### config.mk
export PLATFORM = ihp-sg13g2
export DESIGN_NAME = diffio_checker_clken_generator
export DESIGN_NICKNAME = d
export VERILOG_FILES = /design/src/rtl/diffio_checker_clken_generator.sv
export SDC_FILE = /design/constraint.sdc
export NUM_CORES = 1
export LEC_CHECK = 0
export ABC_AREA = 1
export BUFFER_PORTS_ARGS = -buffer_cell sg13g2_buf_4
export CAP_MARGIN = 0
export CELL_PAD_IN_SITES_DETAIL_PLACEMENT = 2
export CELL_PAD_IN_SITES_GLOBAL_PLACEMENT = 2
export CORE_MARGIN = 35
export CORE_UTILIZATION = 40
export CTS_CLUSTER_SIZE = 5
export DETAILED_ROUTE_END_ITERATION = 6
export PLACE_DENSITY_LB_ADDON = 0.1
export SYNTH_ARGS = -nofsm -noshare
export SYNTH_HDL_FRONTEND = slang
export SYNTH_SLANG_ARGS = --single-unit
export TNS_END_PERCENT = 100
### constraint.sdc
create_clock -name CLK -period 2.65 [get_ports CLK]
set_clock_uncertainty 0.05 [all_clocks]
set_input_delay 0 -clock CLK [delete_from_list [all_inputs] [get_ports CLK]]
set_output_delay 0 -clock CLK [all_outputs]
set_load 0.005 [all_outputs]
### src/rtl/diffio_checker_clken_generator.sv
// Multi-channel clock-enable generator: shared prescaler plus per-channel programmable dividers
// with continuous/one-shot modes, shadowed divisor updates, toggle outputs and global SYNC realign.
module diffio_checker_clken_generator #(
  parameter int NUM_CH    = 4,
  parameter int CNT_WIDTH = 16,
  parameter int PRESCALE  = 400,
  parameter int RESET_DIV = 1
) (
  input  logic                 CLK,
  input  logic                 RST,
  input  logic                 GLOBAL_EN,
  input  logic                 SYNC,
  input  logic [NUM_CH-1:0]    CH_EN,
  input  logic [NUM_CH-1:0]    MODE,
  input  logic [NUM_CH-1:0]    START,
  input  logic [NUM_CH-1:0]    DIV_WE,
  input  logic [CNT_WIDTH-1:0] DIV_DATA,
  output logic                 BASE_TICK,
  output logic [NUM_CH-1:0]    CLK_EN,
  output logic [NUM_CH-1:0]    CLK_DIV,
  output logic [NUM_CH-1:0]    BUSY
);

  localparam int                   PRE_W    = (PRESCALE > 1) ? $clog2(PRESCALE) : 1;
  localparam logic [PRE_W-1:0]     PRE_LAST = PRE_W'(PRESCALE - 1);
  localparam logic [CNT_WIDTH-1:0] DIV_RST  = CNT_WIDTH'(RESET_DIV);

  typedef enum logic {
    S_IDLE = 1'b0,
    S_RUN  = 1'b1
  } state_t;

  logic [PRE_W-1:0] r_pre_cnt;
  logic             w_tick;

  // SYNC masks the tick so no channel can terminate on the realign cycle.
  assign w_tick    = (r_pre_cnt == PRE_LAST) && GLOBAL_EN && !SYNC;
  assign BASE_TICK = w_tick;

  always_ff @(posedge CLK) begin
    if (RST) begin
      r_pre_cnt <= '0;
    end else if (SYNC) begin
      r_pre_cnt <= '0;
    end else if (GLOBAL_EN) begin
      r_pre_cnt <= (r_pre_cnt == PRE_LAST) ? '0 : r_pre_cnt + PRE_W'(1);
    end
  end

  generate
    for (genvar gi = 0; gi < NUM_CH; gi++) begin : g_ch
      state_t               r_state, w_state_next;
      logic [CNT_WIDTH-1:0] r_cnt, w_cnt_next;
      logic [CNT_WIDTH-1:0] r_div, w_div_next;
      logic [CNT_WIDTH-1:0] r_shadow, w_shadow_next;
      logic                 r_clk_en, w_clk_en_next;
      logic                 r_clk_div, w_clk_div_next;
      logic                 w_term;

      always_comb begin
        w_shadow_next  = DIV_WE[gi] ? DIV_DATA : r_shadow;
        w_term         = (r_div != '0) && (r_cnt == r_div - CNT_WIDTH'(1));
        w_state_next   = r_state;
        w_cnt_next     = r_cnt;
        w_div_next     = r_div;
        w_clk_en_next  = 1'b0;
        w_clk_div_next = r_clk_div;
        if (SYNC) begin
          w_cnt_next     = '0;
          w_clk_div_next = 1'b0;
          w_div_next     = w_shadow_next;
        end else begin
          case (r_state)
            S_IDLE: begin
              // Idle channels track the shadow so a write takes effect at once.
              w_div_next = w_shadow_next;
              if (CH_EN[gi] && (!MODE[gi] || START[gi])) begin
                w_state_next = S_RUN;
              end
            end
            S_RUN: begin
              if (!CH_EN[gi]) begin
                w_state_next   = S_IDLE;
                w_cnt_next     = '0;
                w_clk_div_next = 1'b0;
              end else if (w_tick) begin
                if (w_term) begin
                  // Period boundary: the only point where a running divisor may change.
                  w_cnt_next     = '0;
                  w_clk_en_next  = 1'b1;
                  w_clk_div_next = ~r_clk_div;
                  w_div_next     = w_shadow_next;
                  if (MODE[gi]) begin
                    w_state_next = S_IDLE;
                  end
                end else if (r_div != '0) begin
                  w_cnt_next = r_cnt + CNT_WIDTH'(1);
                end
              end
            end
            default: w_state_next = S_IDLE;
          endcase
        end
      end

      always_ff @(posedge CLK) begin
        if (RST) begin
          r_state   <= S_IDLE;
          r_cnt     <= '0;
          r_div     <= DIV_RST;
          r_shadow  <= DIV_RST;
          r_clk_en  <= 1'b0;
          r_clk_div <= 1'b0;
        end else begin
          r_state   <= w_state_next;
          r_cnt     <= w_cnt_next;
          r_div     <= w_div_next;
          r_shadow  <= w_shadow_next;
          r_clk_en  <= w_clk_en_next;
          r_clk_div <= w_clk_div_next;
        end
      end

      assign CLK_EN[gi]  = r_clk_en;
      assign CLK_DIV[gi] = r_clk_div;
      assign BUSY[gi]    = (r_state == S_RUN);
    end
  endgenerate

endmodule

==> results of run 1 <==
worst reg2reg max path: cells and delay by family, from the launching register on:
family	cells	stage delay (ns)
simple gates	13	1.46
buf+inv	3	0.37
xor+xnor	2	0.27
flops	1	0.20
cells by family (layout without fill, tap and decap cells):
| family | count (synthesis) | after routing | share of synthesized area [%] |
|---|---|---|---|
| XOR/XNOR | 97 | 97 | 6.21 |
| AO/OA/AOI/OAI | 156 | 156 | 6.24 |
| other | 1 | 213 | 0.0320 |
| flip-flops | 213 | 213 | 46.0 |
| buffers and inverters | 250 | 401 | 7.62 |
| AND/OR/NAND/NOR | 941 | 941 | 33.9 |
per-layer routing:
| metal | routed length (um) | part of all wire (%) |
|---|---|---|
| Metal2 | 31600 | 59 |
| Metal3 | 21100 | 40 |
| Metal5 | 0 | 0 |
| Metal4 | 527 | 0.99 |
layout make-up:
cell class              count  area share (%)
flip-flops and latches    213            37.6
clock buffers              57            8.62
clock inverters             1          0.0262
repair buffers            187            7.00
inverters                 156            3.10
tie cells                 213            5.58
multi-input cells        1194            38.0
layout by cell type (no fill, tap or decap), drive strengths merged, types with 7 or more instances in the layout:
cell type	n
nand2b	53
nand2	368
nor3	39
buf	228
xnor2	90
nor2	207
inv	157
o21ai	95
dfrbpq	213
dlygate4sd3	16
a21oi	61
xor2	7
nand4	18
tiehi	213
nor2b	62
nand3	178
stage by stage:
step | area [um2] | total power, mW | hold WS (ns) | worst slack, ns
5_1_grt | 27700 | 9.54 | 0.00888 | -0.0462
6_report | 27700 | 9.28 | 0.00975 | 0.179
3_5_place_dp | 24900 | 5.20 | 0.152 | -0.00188
2_1_floorplan | 24200 | 5.01 | 0.0696 | 0.481
3_3_place_gp | 24900 | 5.18 | 0.142 | 0.182
4_1_cts | 27500 | 9.31 | 0.0107 | 0.0106
what timing repair did:
| item | in CTS | in global routing |
|---|---|---|
| pin swaps | 2 | 9 |
| resized for setup | 0 | 19 |
| setup endpoints to repair | 22 | 122 |
| hold buffers | 16 | 0 |
| endpoints found under the hold margin | 55 | 0 |
| setup buffers | 3 | 13 |
power breakdown:
part           total, mW  internal, mW  switching [mW]
combinational      0.630         0.247           0.383
clock               4.08          2.86            1.22
sequential          4.57          4.51          0.0608
registers in the layout (all words and copies together) (netlist names):
register        count
g_ch.r_shadow      64
g_ch.r_div         64
g_ch.r_clk_div      4
g_ch.r_state        4
g_ch.r_clk_en       4
r_pre_cnt           9
g_ch.r_cnt         64
how the worst max path moves through the flow:
stage	startpoint	end	slack [ns]	depth (start not counted)
global route	g_ch[3].r_div[0]$_SDFFE_PP1P_	g_ch[3].r_div[15]$_SDFFE_PP0P_	-0.05	19
global placement	g_ch[0].r_div[0]$_SDFFE_PP1P_	g_ch[0].r_div[3]$_SDFFE_PP0P_	0.18	18
finish	g_ch[1].r_div[1]$_SDFFE_PP0P_	g_ch[1].r_cnt[7]$_SDFFE_PP0P_	0.18	18
floorplan	g_ch[3].r_div[0]$_SDFFE_PP1P_	g_ch[3].r_div[14]$_SDFFE_PP0P_	0.48	18
detailed placement	g_ch[0].r_div[1]$_SDFFE_PP0P_	g_ch[0].r_div[6]$_SDFFE_PP0P_	-0.002	18
CTS	r_pre_cnt[0]$_SDFFE_PP0P_	g_ch[2].r_cnt[3]$_SDFFE_PP0P_	0.01	15
==> impl_results.md, run 1 <==
* Worst-Margin Slew at ~0.51 ns
* Syn avg cell area at 13.7 um2
* Final net count at roughly 2.1k
* Leak at 1830 nW
* Dpl hpwl at 40900 um
* Cells along the critical path: nor2_2 -> nand4_1 -> buf_2 -> nor3_2 -> nand4_1 -> buf_2 -> nor3_2 -> nand2_1 -> nor2_1 -> xnor2_1 -> xnor2_1 -> nor2b_2 -> nand2_2 -> nand3_1 -> nand2_2 -> buf_2 -> nand2_1 -> nor2b_1
* Worst path slowest cell: dfrbpq_1
* Fmax at 405 MHz
* Tap cell count at 0
* Initial Util at 40.7%
* Cells after Synth at roughly 1.7k
* DRT antenna net count at 0
* Metal4 usage in global routing at less than 1%
* Vias at between 10k and 15k
* Most common flop cell mapped by yosys: dfrbpq_1
* WS Path Type: reg -> reg
* Grt peak-use layer: Metal2
* RSZ-0062 raised after global routing: yes
* Top cells by count, synth: nand2_1 (357), dfrbpq_1 (213), nor2_1 (199)
* CTS sink count at between 200 and 250
* GRT Residual Overflow at 0
* Synth area leaders: dfrbpq_1 (46%), nand2_1 (11%), nand3_1 (7.1%)
* Crit-path max FO at 8
* Peak supply drop at 6330 uV
* Worst hold path type: in -> reg
* Die footprint at between 0.09 and 0.1 mm2
* Storage element area at 0.0104 mm2
* Worst Path Arrival at roughly 2.6 ns
* Metal3 Resource Use GR at 10.8%
* Setup crit start kind: flop
* Fillers at about 3.7k
* R2r setup slk at 0.18 ns
* Chip Height at 308 um
* Hold Path End: g_ch[3].r_shadow[0]$_SDFF_PP1_
* Reg-to-Reg Start: g_ch[1].r_div[1]$_SDFFE_PP0P_
* Largest net degree at the start of global routing at 9
* Pins over their fanout limit at 0
* Worst path max stage delay at around 0.2 ns
* Synth-to-layout area growth at 22.3%
* Dominant cell type by area after synthesis: dfrbpq_1
* Clock-pin slew on the worst setup and hold paths at 0.02 ns
* Rows at 62
* Flops & latches, synth at 213
* Final setup violation count at 0
* TritonCTS buffer count at between 50 and 60
* CTS tree: done
* Seq/Total Area, Yosys at 46.0%
* DIE WIDTH at 308 um
* Fin. max-slew vios at 0
* Clock latency on the worst-skew pair at 0.32 ns
* Ratio of cells with drive above 1 in the final layout at 8.46%
* DRC viols at 0
* Final core occ at between 40% and 50%
* Avg Vias per Cell at about 5.4
* Hold path startpoint: RST
* DRT Wirelength at approximately 53000 um
* H-tree Lvls at 3
* Area of the multi-input gates at between 0.01 and 0.015 mm2
* Number of port buffers at 48
* Starting DRT DRC Count at ~470
* Max Cap Viol at 0
* Synth Warn # at 1
* Antenna diodes at 0
* Wire per inst at 26.4 um
* Synthesized cell area at approximately 0.023 mm2
* Period utilization at 93.3%
* Vias in the first global route at between 10k and 15k
* Clock Root Buffer: buf_8
* Antenna violations before repair at 0
* Distinct cells, synth at 30
* Finished Layout Cells at roughly 2k
* Fin Setup TNS at 0 ns
* GR Metal2 Demand/Resource at between 15 and 20%
* Area fraction of the dominant cell type after synthesis at a little under half
* Routability cong. at between 0.4 and 0.5
* Clk buf depth at 3
* First-pass GRT wire length at 83100 um
* Power per cell area at approximately 330 mW/mm2
* Status: completed
* Tmin final at between 2 and 2.5 ns
* Final hold viol count at 0
* CORE AREA at 0.0557 mm2
* Placed cell count at 1931
* Max_slew headroom at 79.5%
* Total GRT Usage at ~7.3%
* Pre-Repair DR Iteration Count at 4
* Critical path buffer and inverter count at 3
* Cell family with most CP delay: simple AND/OR/NAND/NOR gates
* CP most frequent cell: buf_2
* Hold depth at 3
* Worst Setup End Kind: flop
* Crit Reg-Reg Endpoint: g_ch[1].r_cnt[7]$_SDFFE_PP0P_
* Most frequent cell after synthesis: nand2_1
* Worst R2R Path Depth at 18
* Top Ports at just under 50
* Required time worst endpoint at ~2.8 ns
No activity file was read; power rests on OpenSTA's default activity.
==> inputs of run 2 (changes only) <==
--- a/config.mk
+++ b/config.mk
@@ -10,7 +10,6 @@
 export CAP_MARGIN = 0
 export CELL_PAD_IN_SITES_DETAIL_PLACEMENT = 2
 export CELL_PAD_IN_SITES_GLOBAL_PLACEMENT = 2
-export CORE_MARGIN = 35
 export CORE_UTILIZATION = 40
 export CTS_CLUSTER_SIZE = 5
 export DETAILED_ROUTE_END_ITERATION = 6
==> run 2 against run 1 <==
Effect of this change: hold slack better by 0.034 ns; die area fell by 21%; global-route usage grew 1.8 points; sequential power barely moved; maximum frequency down 0.31%; final cell count up 1.5%; via count grew 1.3%; clock power is essentially flat; total power is 0.15% higher; wire length decreased by 1.8%.
==> impl_results.md, run 2 (synthesis gave the netlist of run 1 again) <==
* Vias in the first global route at 12.0k (about the same)
* Finished Layout Cells at 2051 (was 2021)
* Status: completed (unchanged)
* TritonCTS buffer count at 52 (unchanged)
* Fin. max-slew vios at 0 (unchanged)
* Cells along the critical path: nor2_2 -> nand4_1 -> buf_2 -> nor3_2 -> nand4_1 -> buf_1 -> buf_1 -> nand2_1 -> nand3_1 -> nand2_1 -> nor2b_1 -> nand3_1 -> nor3_2 -> nand2_2 -> nand3_1 -> buf_1 -> buf_2 -> nand3_1 -> nand2_1 -> nor2b_1 (was nor2_2 -> nand4_1 -> buf_2 -> nor3_2 -> nand4_1 -> buf_2 -> nor3_2 -> nand2_1 -> nor2_1 -> xnor2_1 -> xnor2_1 -> nor2b_2 -> nand2_2 -> nand3_1 -> nand2_2 -> buf_2 -> nand2_1 -> nor2b_1)
* Worst path max stage delay at 0.22 ns (was 0.20 ns)
* Worst-Margin Slew at 0.654 ns (was 0.513 ns)
* Clock Root Buffer: buf_8 (unchanged)
* Final net count at 2083 (was 2053)
* CORE AREA at 0.0557 mm2 (unchanged)
* Wl on Metal2 at 31600 um (about the same)
* Largest net degree at the start of global routing at 9 (unchanged)
* Vias at 11.1k (was 11.0k)
* Clk buf depth at 3 (unchanged)
* Final hold slack at 0.0439 ns (was 0.00975 ns)
* WS Path Type: reg -> reg (unchanged)
* GRT Residual Overflow at 0 (unchanged)
* Leak at 1830 nW (about the same)
* Rows at 62 (unchanged)
* RSZ-0062 raised after global routing: yes (unchanged)
* Final setup violation count at 0 (unchanged)
* CTS tree: done (unchanged)
* Top Ports at 49 (unchanged)
* Dpl hpwl at 39000 um (was 40900 um)
* Power per cell area at 332 mW/mm2 (was 335 mW/mm2)
* Crit Reg-Reg Endpoint: g_ch[1].r_cnt[1]$_SDFFE_PP0P_ (was g_ch[1].r_cnt[7]$_SDFFE_PP0P_)
* Reg-to-Reg Start: g_ch[1].r_div[1]$_SDFFE_PP0P_ (unchanged)
* Routability cong. at 0.459 (was 0.471)
* Worst R2R Path Depth at 20 (was 18)
* DRT Wirelength at 52300 um (was 53300 um)
* Commonest non-fill, non-tap cells in the layout: nand2_1 (350), dfrbpq_1 (213), tiehi (213) (was nand2_1 (354), dfrbpq_1 (213), tiehi (213))
* Hold path startpoint: DIV_DATA[13] (was RST)
* Initial Util at 40.7% (unchanged)
* Setup crit start kind: flop (unchanged)
* Pre-Repair DR Iteration Count at 6 (was 4)
* Chip Height at 273 um (was 308 um)
* CP most frequent cell: nand3_1 (was buf_2)
* Ratio of cells with drive above 1 in the final layout at 8.43% (was 8.46%)
* Hold depth at 5 (was 3)
* Hold Path End: g_ch[0].r_shadow[13]$_SDFF_PP0_ (was g_ch[3].r_shadow[0]$_SDFF_PP1_)
* WL Metal4 at 519 um (was 527 um)
* Crit-path max FO at 7 (was 8)
* Antenna violations before repair at 0 (unchanged)
* Die footprint at 0.0746 mm2 (was 0.0949 mm2)
* Number of port buffers at 48 (unchanged)
* DRT antenna net count at 0 (unchanged)
* Fin Setup TNS at 0 ns (unchanged)
* Fillers at 3666 (was 3738)
* Avg Vias per Cell at 5.41 (was 5.42)
* Pins over their fanout limit at 0 (unchanged)
* R2r setup slk at 0.17 ns (was 0.18 ns)
* Tap cell count at 0 (unchanged)
* Starting DRT DRC Count at 446 (was 469)
* H-tree Lvls at 3 (unchanged)
* Period utilization at 93.5% (was 93.3%)
* Tmin final at 2.48 ns (was 2.47 ns)
* Top Registers: g_ch.r_cnt (64), g_ch.r_div (64), g_ch.r_shadow (64) (unchanged)
* CTS sink count at 213 (unchanged)
* Commonest non-fill, non-tap cell in the layout: nand2_1 (unchanged)
* Required time worst endpoint at 2.80 ns (about the same)
* Peak supply drop at 6550 uV (was 6330 uV)
* Total GRT Usage at 9.18% (was 7.33%)
* Clock latency on the worst-skew pair at 0.32 ns (about the same)
* Worst Path Arrival at 2.63 ns (about the same)
* DRC viols at 0 (unchanged)
* Final core occ at 50.3% (was 49.8%)
* Max Cap Viol at 0 (unchanged)
* Synth-to-layout area growth at 23.4% (was 22.3%)
* Antenna diodes at 0 (unchanged)
* Max_slew headroom at 73.9% (was 79.5%)
* Final hold viol count at 0 (unchanged)
* Worst path slowest cell: nand4_1 (was dfrbpq_1)
* Fmax at 403 MHz (was 405 MHz)
* DIE WIDTH at 273 um (was 308 um)
* Tot Pwr at 9.30 mW (was 9.28 mW)
* Worst hold path type: in -> reg (unchanged)
* Clock-pin slew on the worst setup and hold paths at 0.02 ns (about the same)
* Worst Setup End Kind: flop (unchanged)
* Wire per inst at 25.5 um (was 26.4 um)
* First-pass GRT wire length at 81600 um (was 83100 um)
* Placed cell count at 1937 (was 1931)
* Metal3 wire length at 20200 um (was 21100 um)
==> run 2: what timing repair did <==
item	4_1_cts	5_1_grt
gates resized for setup	0	36
endpoints found under the setup margin	0	104
hold endpoints to repair	46	0
setup buffers	0	37
hold buffers	19	0
==> run 2: layout make-up <==
cell class | count | area (um2) | share of cell area (%)
inverters | 156 | 856 | 3.06
repair buffers | 217 | 2180 | 7.77
multi-input cells | 1194 | 10600 | 37.8
clock buffers | 57 | 2390 | 8.54
flip-flops and latches | 213 | 10400 | 37.3
tie cells | 213 | 1550 | 5.52
clock inverters | 1 | 7.26 | 0.0259
==> run 2: power breakdown <==
part | internal (mW) | switching [mW] | total [mW]
sequential | 4.51 | 0.0609 | 4.57
combinational | 0.253 | 0.388 | 0.642
clock | 2.86 | 1.22 | 4.08
total | 7.62 | 1.67 | 9.30
==> run 2: worst max-delay path by stage <==
stage / start / end / slack [ns] / depth (start not counted)
2_1_floorplan: g_ch[3].r_div[0]$_SDFFE_PP1P_ / g_ch[3].r_div[14]$_SDFFE_PP0P_ / 0.48 / 18
3_3_place_gp: g_ch[1].r_div[1]$_SDFFE_PP0P_ / g_ch[1].r_cnt[5]$_SDFFE_PP0P_ / 0.21 / 16
3_5_place_dp: g_ch[0].r_div[1]$_SDFFE_PP0P_ / g_ch[0].r_div[5]$_SDFFE_PP0P_ / 0.11 / 18
4_1_cts: g_ch[0].r_div[1]$_SDFFE_PP0P_ / g_ch[0].r_div[5]$_SDFFE_PP0P_ / 0.05 / 18
5_1_grt: g_ch[3].r_div[0]$_SDFFE_PP1P_ / g_ch[3].r_div[6]$_SDFFE_PP0P_ / -0.09 / 18
6_report: g_ch[1].r_div[1]$_SDFFE_PP0P_ / g_ch[1].r_cnt[1]$_SDFFE_PP0P_ / 0.17 / 20
==> run 2: routing by layer <==
layer	track usage, %	share of wire [%]
Metal5	0	0.040
Metal2	24.6	60
Metal3	13.2	39
Metal4	0.0806	0.99
==> run 2: worst max-delay path, delay by kind of cell (launching register included) <==
family | cells | cell delay (ns)
DFF | 1 | 0.20
buffers and inverters | 5 | 0.58
and+or+nand+nor | 15 | 1.55
==> run 2: per-stage QoR <==
step,cell area (um2),setup WS [ns]
global placement,24900,0.205
finish,28000,0.171
CTS,27600,0.0513
floorplan,24200,0.481
detailed placement,24900,0.115
global route,28000,-0.0948
==> inputs of run 3 (changes only) <==
--- a/config.mk
+++ b/config.mk
@@ -10,7 +10,7 @@
 export CAP_MARGIN = 0
 export CELL_PAD_IN_SITES_DETAIL_PLACEMENT = 2
 export CELL_PAD_IN_SITES_GLOBAL_PLACEMENT = 2
-export CORE_UTILIZATION = 40
+export CORE_UTILIZATION = 43
 export CTS_CLUSTER_SIZE = 5
 export DETAILED_ROUTE_END_ITERATION = 6
 export PLACE_DENSITY_LB_ADDON = 0.1
==> constraint.sdc (replaced) <==
create_clock -name CLK -period 3.18 [get_ports CLK]
set_clock_uncertainty 0.05 [all_clocks]
set_input_delay 0 -clock CLK [delete_from_list [all_inputs] [get_ports CLK]]
set_output_delay 0 -clock CLK [all_outputs]
set_load 0.005 [all_outputs]
==> run 3 against run 2 <==
Effect of this change: global-route usage rose by 0.58 points; critical path type unchanged; flip-flop and latch count did not move; hold slack got worse by 0.032 ns; clock power fell by 17%; final cell count fell by 2.6%; wire length fell by 2.7%; die area fell by 6.1%.
==> impl_results.md, run 3 (synthesis gave the netlist of run 1 again) <==
* Peak supply drop at 6610 uV (was 6550 uV)
* Max Cap Viol at 0 (unchanged)
* Die footprint at 0.0700 mm2 (was 0.0746 mm2)
* Starting DRT DRC Count at 514 (was 446)
* TritonCTS buffer count at 52 (unchanged)
* Setup crit start kind: flop (unchanged)
* Metal3 wire length at 19400 um (was 20200 um)
* Antenna diodes at 0 (unchanged)
* Final setup violation count at 0 (unchanged)
* Post-DP Area at 0.0247 mm2 (was 0.0249 mm2)
* Fin. max-slew vios at 0 (unchanged)
* Worst Path Arrival at 3.02 ns (was 2.63 ns)
* Antenna violations before repair at 0 (unchanged)
* RSZ-0062 raised after global routing: no (was yes)
* CTS tree: done (unchanged)
* Period utilization at 90.5% (was 93.5%)
* Switching Power at 1.37 mW (was 1.67 mW)
* CTS sink count at 213 (unchanged)
* DR top layer: Metal4 (was Metal5)
* DIE WIDTH at 265 um (was 273 um)
* Wire per inst at 25.5 um (about the same)
* Switch share at 17.7% (was 17.9%)
* Tap cell count at 0 (unchanged)
* Chip Height at 265 um (was 273 um)
* Clock latency on the worst-skew pair at 0.32 ns (about the same)
* Vias in the first global route at 12.1k (was 12.0k)
* WL Metal4 at 820 um (was 519 um)
* Worst Setup End Kind: flop (unchanged)
* Wl on Metal2 at 30700 um (was 31600 um)
* Largest net degree at the start of global routing at 9 (unchanged)
* Initial Util at 43.7% (was 40.7%)
* Tmin final at 2.88 ns (was 2.48 ns)
* WS Path Type: reg -> reg (unchanged)
* Synth-to-layout area growth at 21.1% (was 23.4%)
* Leak at 1620 nW (was 1830 nW)
* Worst hold path type: in -> reg (unchanged)
* Pint at 6.35 mW (was 7.62 mW)
* Storage element area at 0.0104 mm2 (unchanged)
* Sequential Power Share at 49.4% (was 49.2%)
* Combinational Power Share at 6.8% (was 6.9%)
* Status: completed (unchanged)
* Fin Setup TNS at 0 ns (unchanged)
* H-tree Lvls at 3 (unchanged)
* Avg Vias per Cell at 5.50 (was 5.41)
* Cells along the critical path: nor2_2 -> nand3_1 -> nor2_1 -> nand2b_2 -> nor2_2 -> nand3_1 -> nor2_1 -> nand3b_1 -> nand2_1 -> xnor2_1 -> nand3_1 -> nor2_1 -> nand4_1 -> buf_1 -> buf_1 -> nand3_1 -> a21oi_1 (was nor2_2 -> nand4_1 -> buf_2 -> nor3_2 -> nand4_1 -> buf_1 -> buf_1 -> nand2_1 -> nand3_1 -> nand2_1 -> nor2b_1 -> nand3_1 -> nor3_2 -> nand2_2 -> nand3_1 -> buf_1 -> buf_2 -> nand3_1 -> nand2_1 -> nor2b_1)
* DRT antenna net count at 0 (unchanged)
* Number of port buffers at 48 (unchanged)
* Worst path max stage delay at 0.28 ns (was 0.22 ns)
* Dpl hpwl at 38300 um (was 39000 um)
* Pins over their fanout limit at 0 (unchanged)
* Power per cell area at 281 mW/mm2 (was 332 mW/mm2)
* DRC viols at 0 (unchanged)
* DRT Wirelength at 50900 um (was 52300 um)
* Worst path slowest cell: nand4_1 (unchanged)
* Fin area at 0.0275 mm2 (was 0.0280 mm2)
* GRT Residual Overflow at 0 (unchanged)
* Commonest non-fill, non-tap cells in the layout: nand2_1 (357), dfrbpq_1 (213), tiehi (213) (was nand2_1 (350), dfrbpq_1 (213), tiehi (213))
* Clock Root Buffer: buf_8 (unchanged)
* Routability cong. at 0.449 (was 0.459)
* Fillers at 3377 (was 3666)
* Clock-pin slew on the worst setup and hold paths at 0.02 ns (about the same)
* Max_slew headroom at 72.5% (was 73.9%)
* Clk pwr share at 43.9% (about the same)
* Final net count at 2029 (was 2083)
* CORE AREA at 0.0519 mm2 (was 0.0557 mm2)
* Clk buf depth at 3 (unchanged)
* Area of the multi-input gates at 0.0105 mm2 (was 0.0106 mm2)
* Fmax at 347 MHz (was 403 MHz)
* CP most frequent cell: nand3_1 (unchanged)
* Rows at 60 (was 62)
* Crit-path max FO at 8 (was 7)
* Top Ports at 49 (unchanged)
* Commonest non-fill, non-tap cell in the layout: nand2_1 (unchanged)
* Worst-Margin Slew at 0.689 ns (was 0.654 ns)
* Top Registers: g_ch.r_cnt (64), g_ch.r_div (64), g_ch.r_shadow (64) (unchanged)
* Ratio of cells with drive above 1 in the final layout at 6.81% (was 8.43%)
* First-pass GRT wire length at 81700 um (was 81600 um)
* Final hold viol count at 0 (unchanged)
* Total GRT Usage at 9.76% (was 9.18%)
* Required time worst endpoint at 3.32 ns (was 2.80 ns)
* Vias at 11.0k (was 11.1k)
* Pre-Repair DR Iteration Count at 4 (was 6)
* Resized cells post-CTS at 0 (unchanged)
-- run 3: layout make-up --
class	instances	share of cell area [%]
Sequential cell	213	38.0
Clock inverter	1	0.0264
Clock buffer	57	8.70
Inverter	156	3.12
Multi-Input combinational cell	1194	38.2
Tie cell	213	5.63
Timing Repair Buffer	163	6.30
-- run 3: final timing paths --
kind | to | slack, ns | start | cells after the start
hold reg to reg | r_pre_cnt[1]$_SDFFE_PP0P_ | 0.24 | r_pre_cnt[1]$_SDFFE_PP0P_ | 2
setup reg to reg | g_ch[0].r_div[6]$_SDFFE_PP0P_ | 0.30 | g_ch[0].r_div[1]$_SDFFE_PP0P_ | 17
hold / removal | g_ch[2].r_shadow[8]$_SDFF_PP0_ | 0.01 | DIV_DATA[8] | 5
setup / recovery | g_ch[0].r_div[6]$_SDFFE_PP0P_ | 0.30 | g_ch[0].r_div[1]$_SDFFE_PP0P_ | 17
-- run 3: repair_timing --
| item | CTS | global route |
|---|---|---|
| endpoints found under the setup margin | 0 | 1 |
| hold endpoints to repair | 57 | 0 |
| setup buffers | 0 | 1 |
| hold buffers | 21 | 0 |
-- run 3: stage by stage --
step | hold WS (ns) | util [%] | power [mW] | std cells | setup WS [ns]
after floorplan | 0.0696 | - | 4.17 | 1870 | 1.01
after global placement | 0.129 | 47.6 | 4.30 | 1917 | 0.557
after detailed placement | 0.129 | 47.6 | 4.33 | 1917 | 0.388
after CTS | 0.00113 | 52.9 | 7.74 | 1996 | 0.318
after global routing | 0.0252 | 52.9 | 7.93 | 1997 | 0.00523
final | 0.0121 | 52.9 | 7.72 | 1997 | 0.301
-- run 3: power groups by stage --
stage	clock (mW)	combinational, mW	sequential [mW]
after floorplan	0	0.357	3.82
after global placement	0	0.470	3.83
after detailed placement	0	0.492	3.84
after CTS	3.41	0.518	3.81
after global routing	3.52	0.592	3.82
final	3.39	0.521	3.81
-- run 3: worst max-delay path: cells and delay by family, from the launching register on --
family,cells,cell delay (ns)
buffers and inverters,2,0.39
AND/OR/NAND/NOR,13,1.90
flip-flops,1,0.21
AO/OA/AOI/OAI,1,0.07
XOR/XNOR,1,0.14
-- run 3: metal layers --
| metal | track usage (%) | vias up |
|---|---|---|
| Metal4 | 0.154 | 0 |
| Metal5 | 0 | - |
| Metal2 | 26.6 | 4994 |
| Metal1 | - | 5879 |
| Metal3 | 13.6 | 109 |
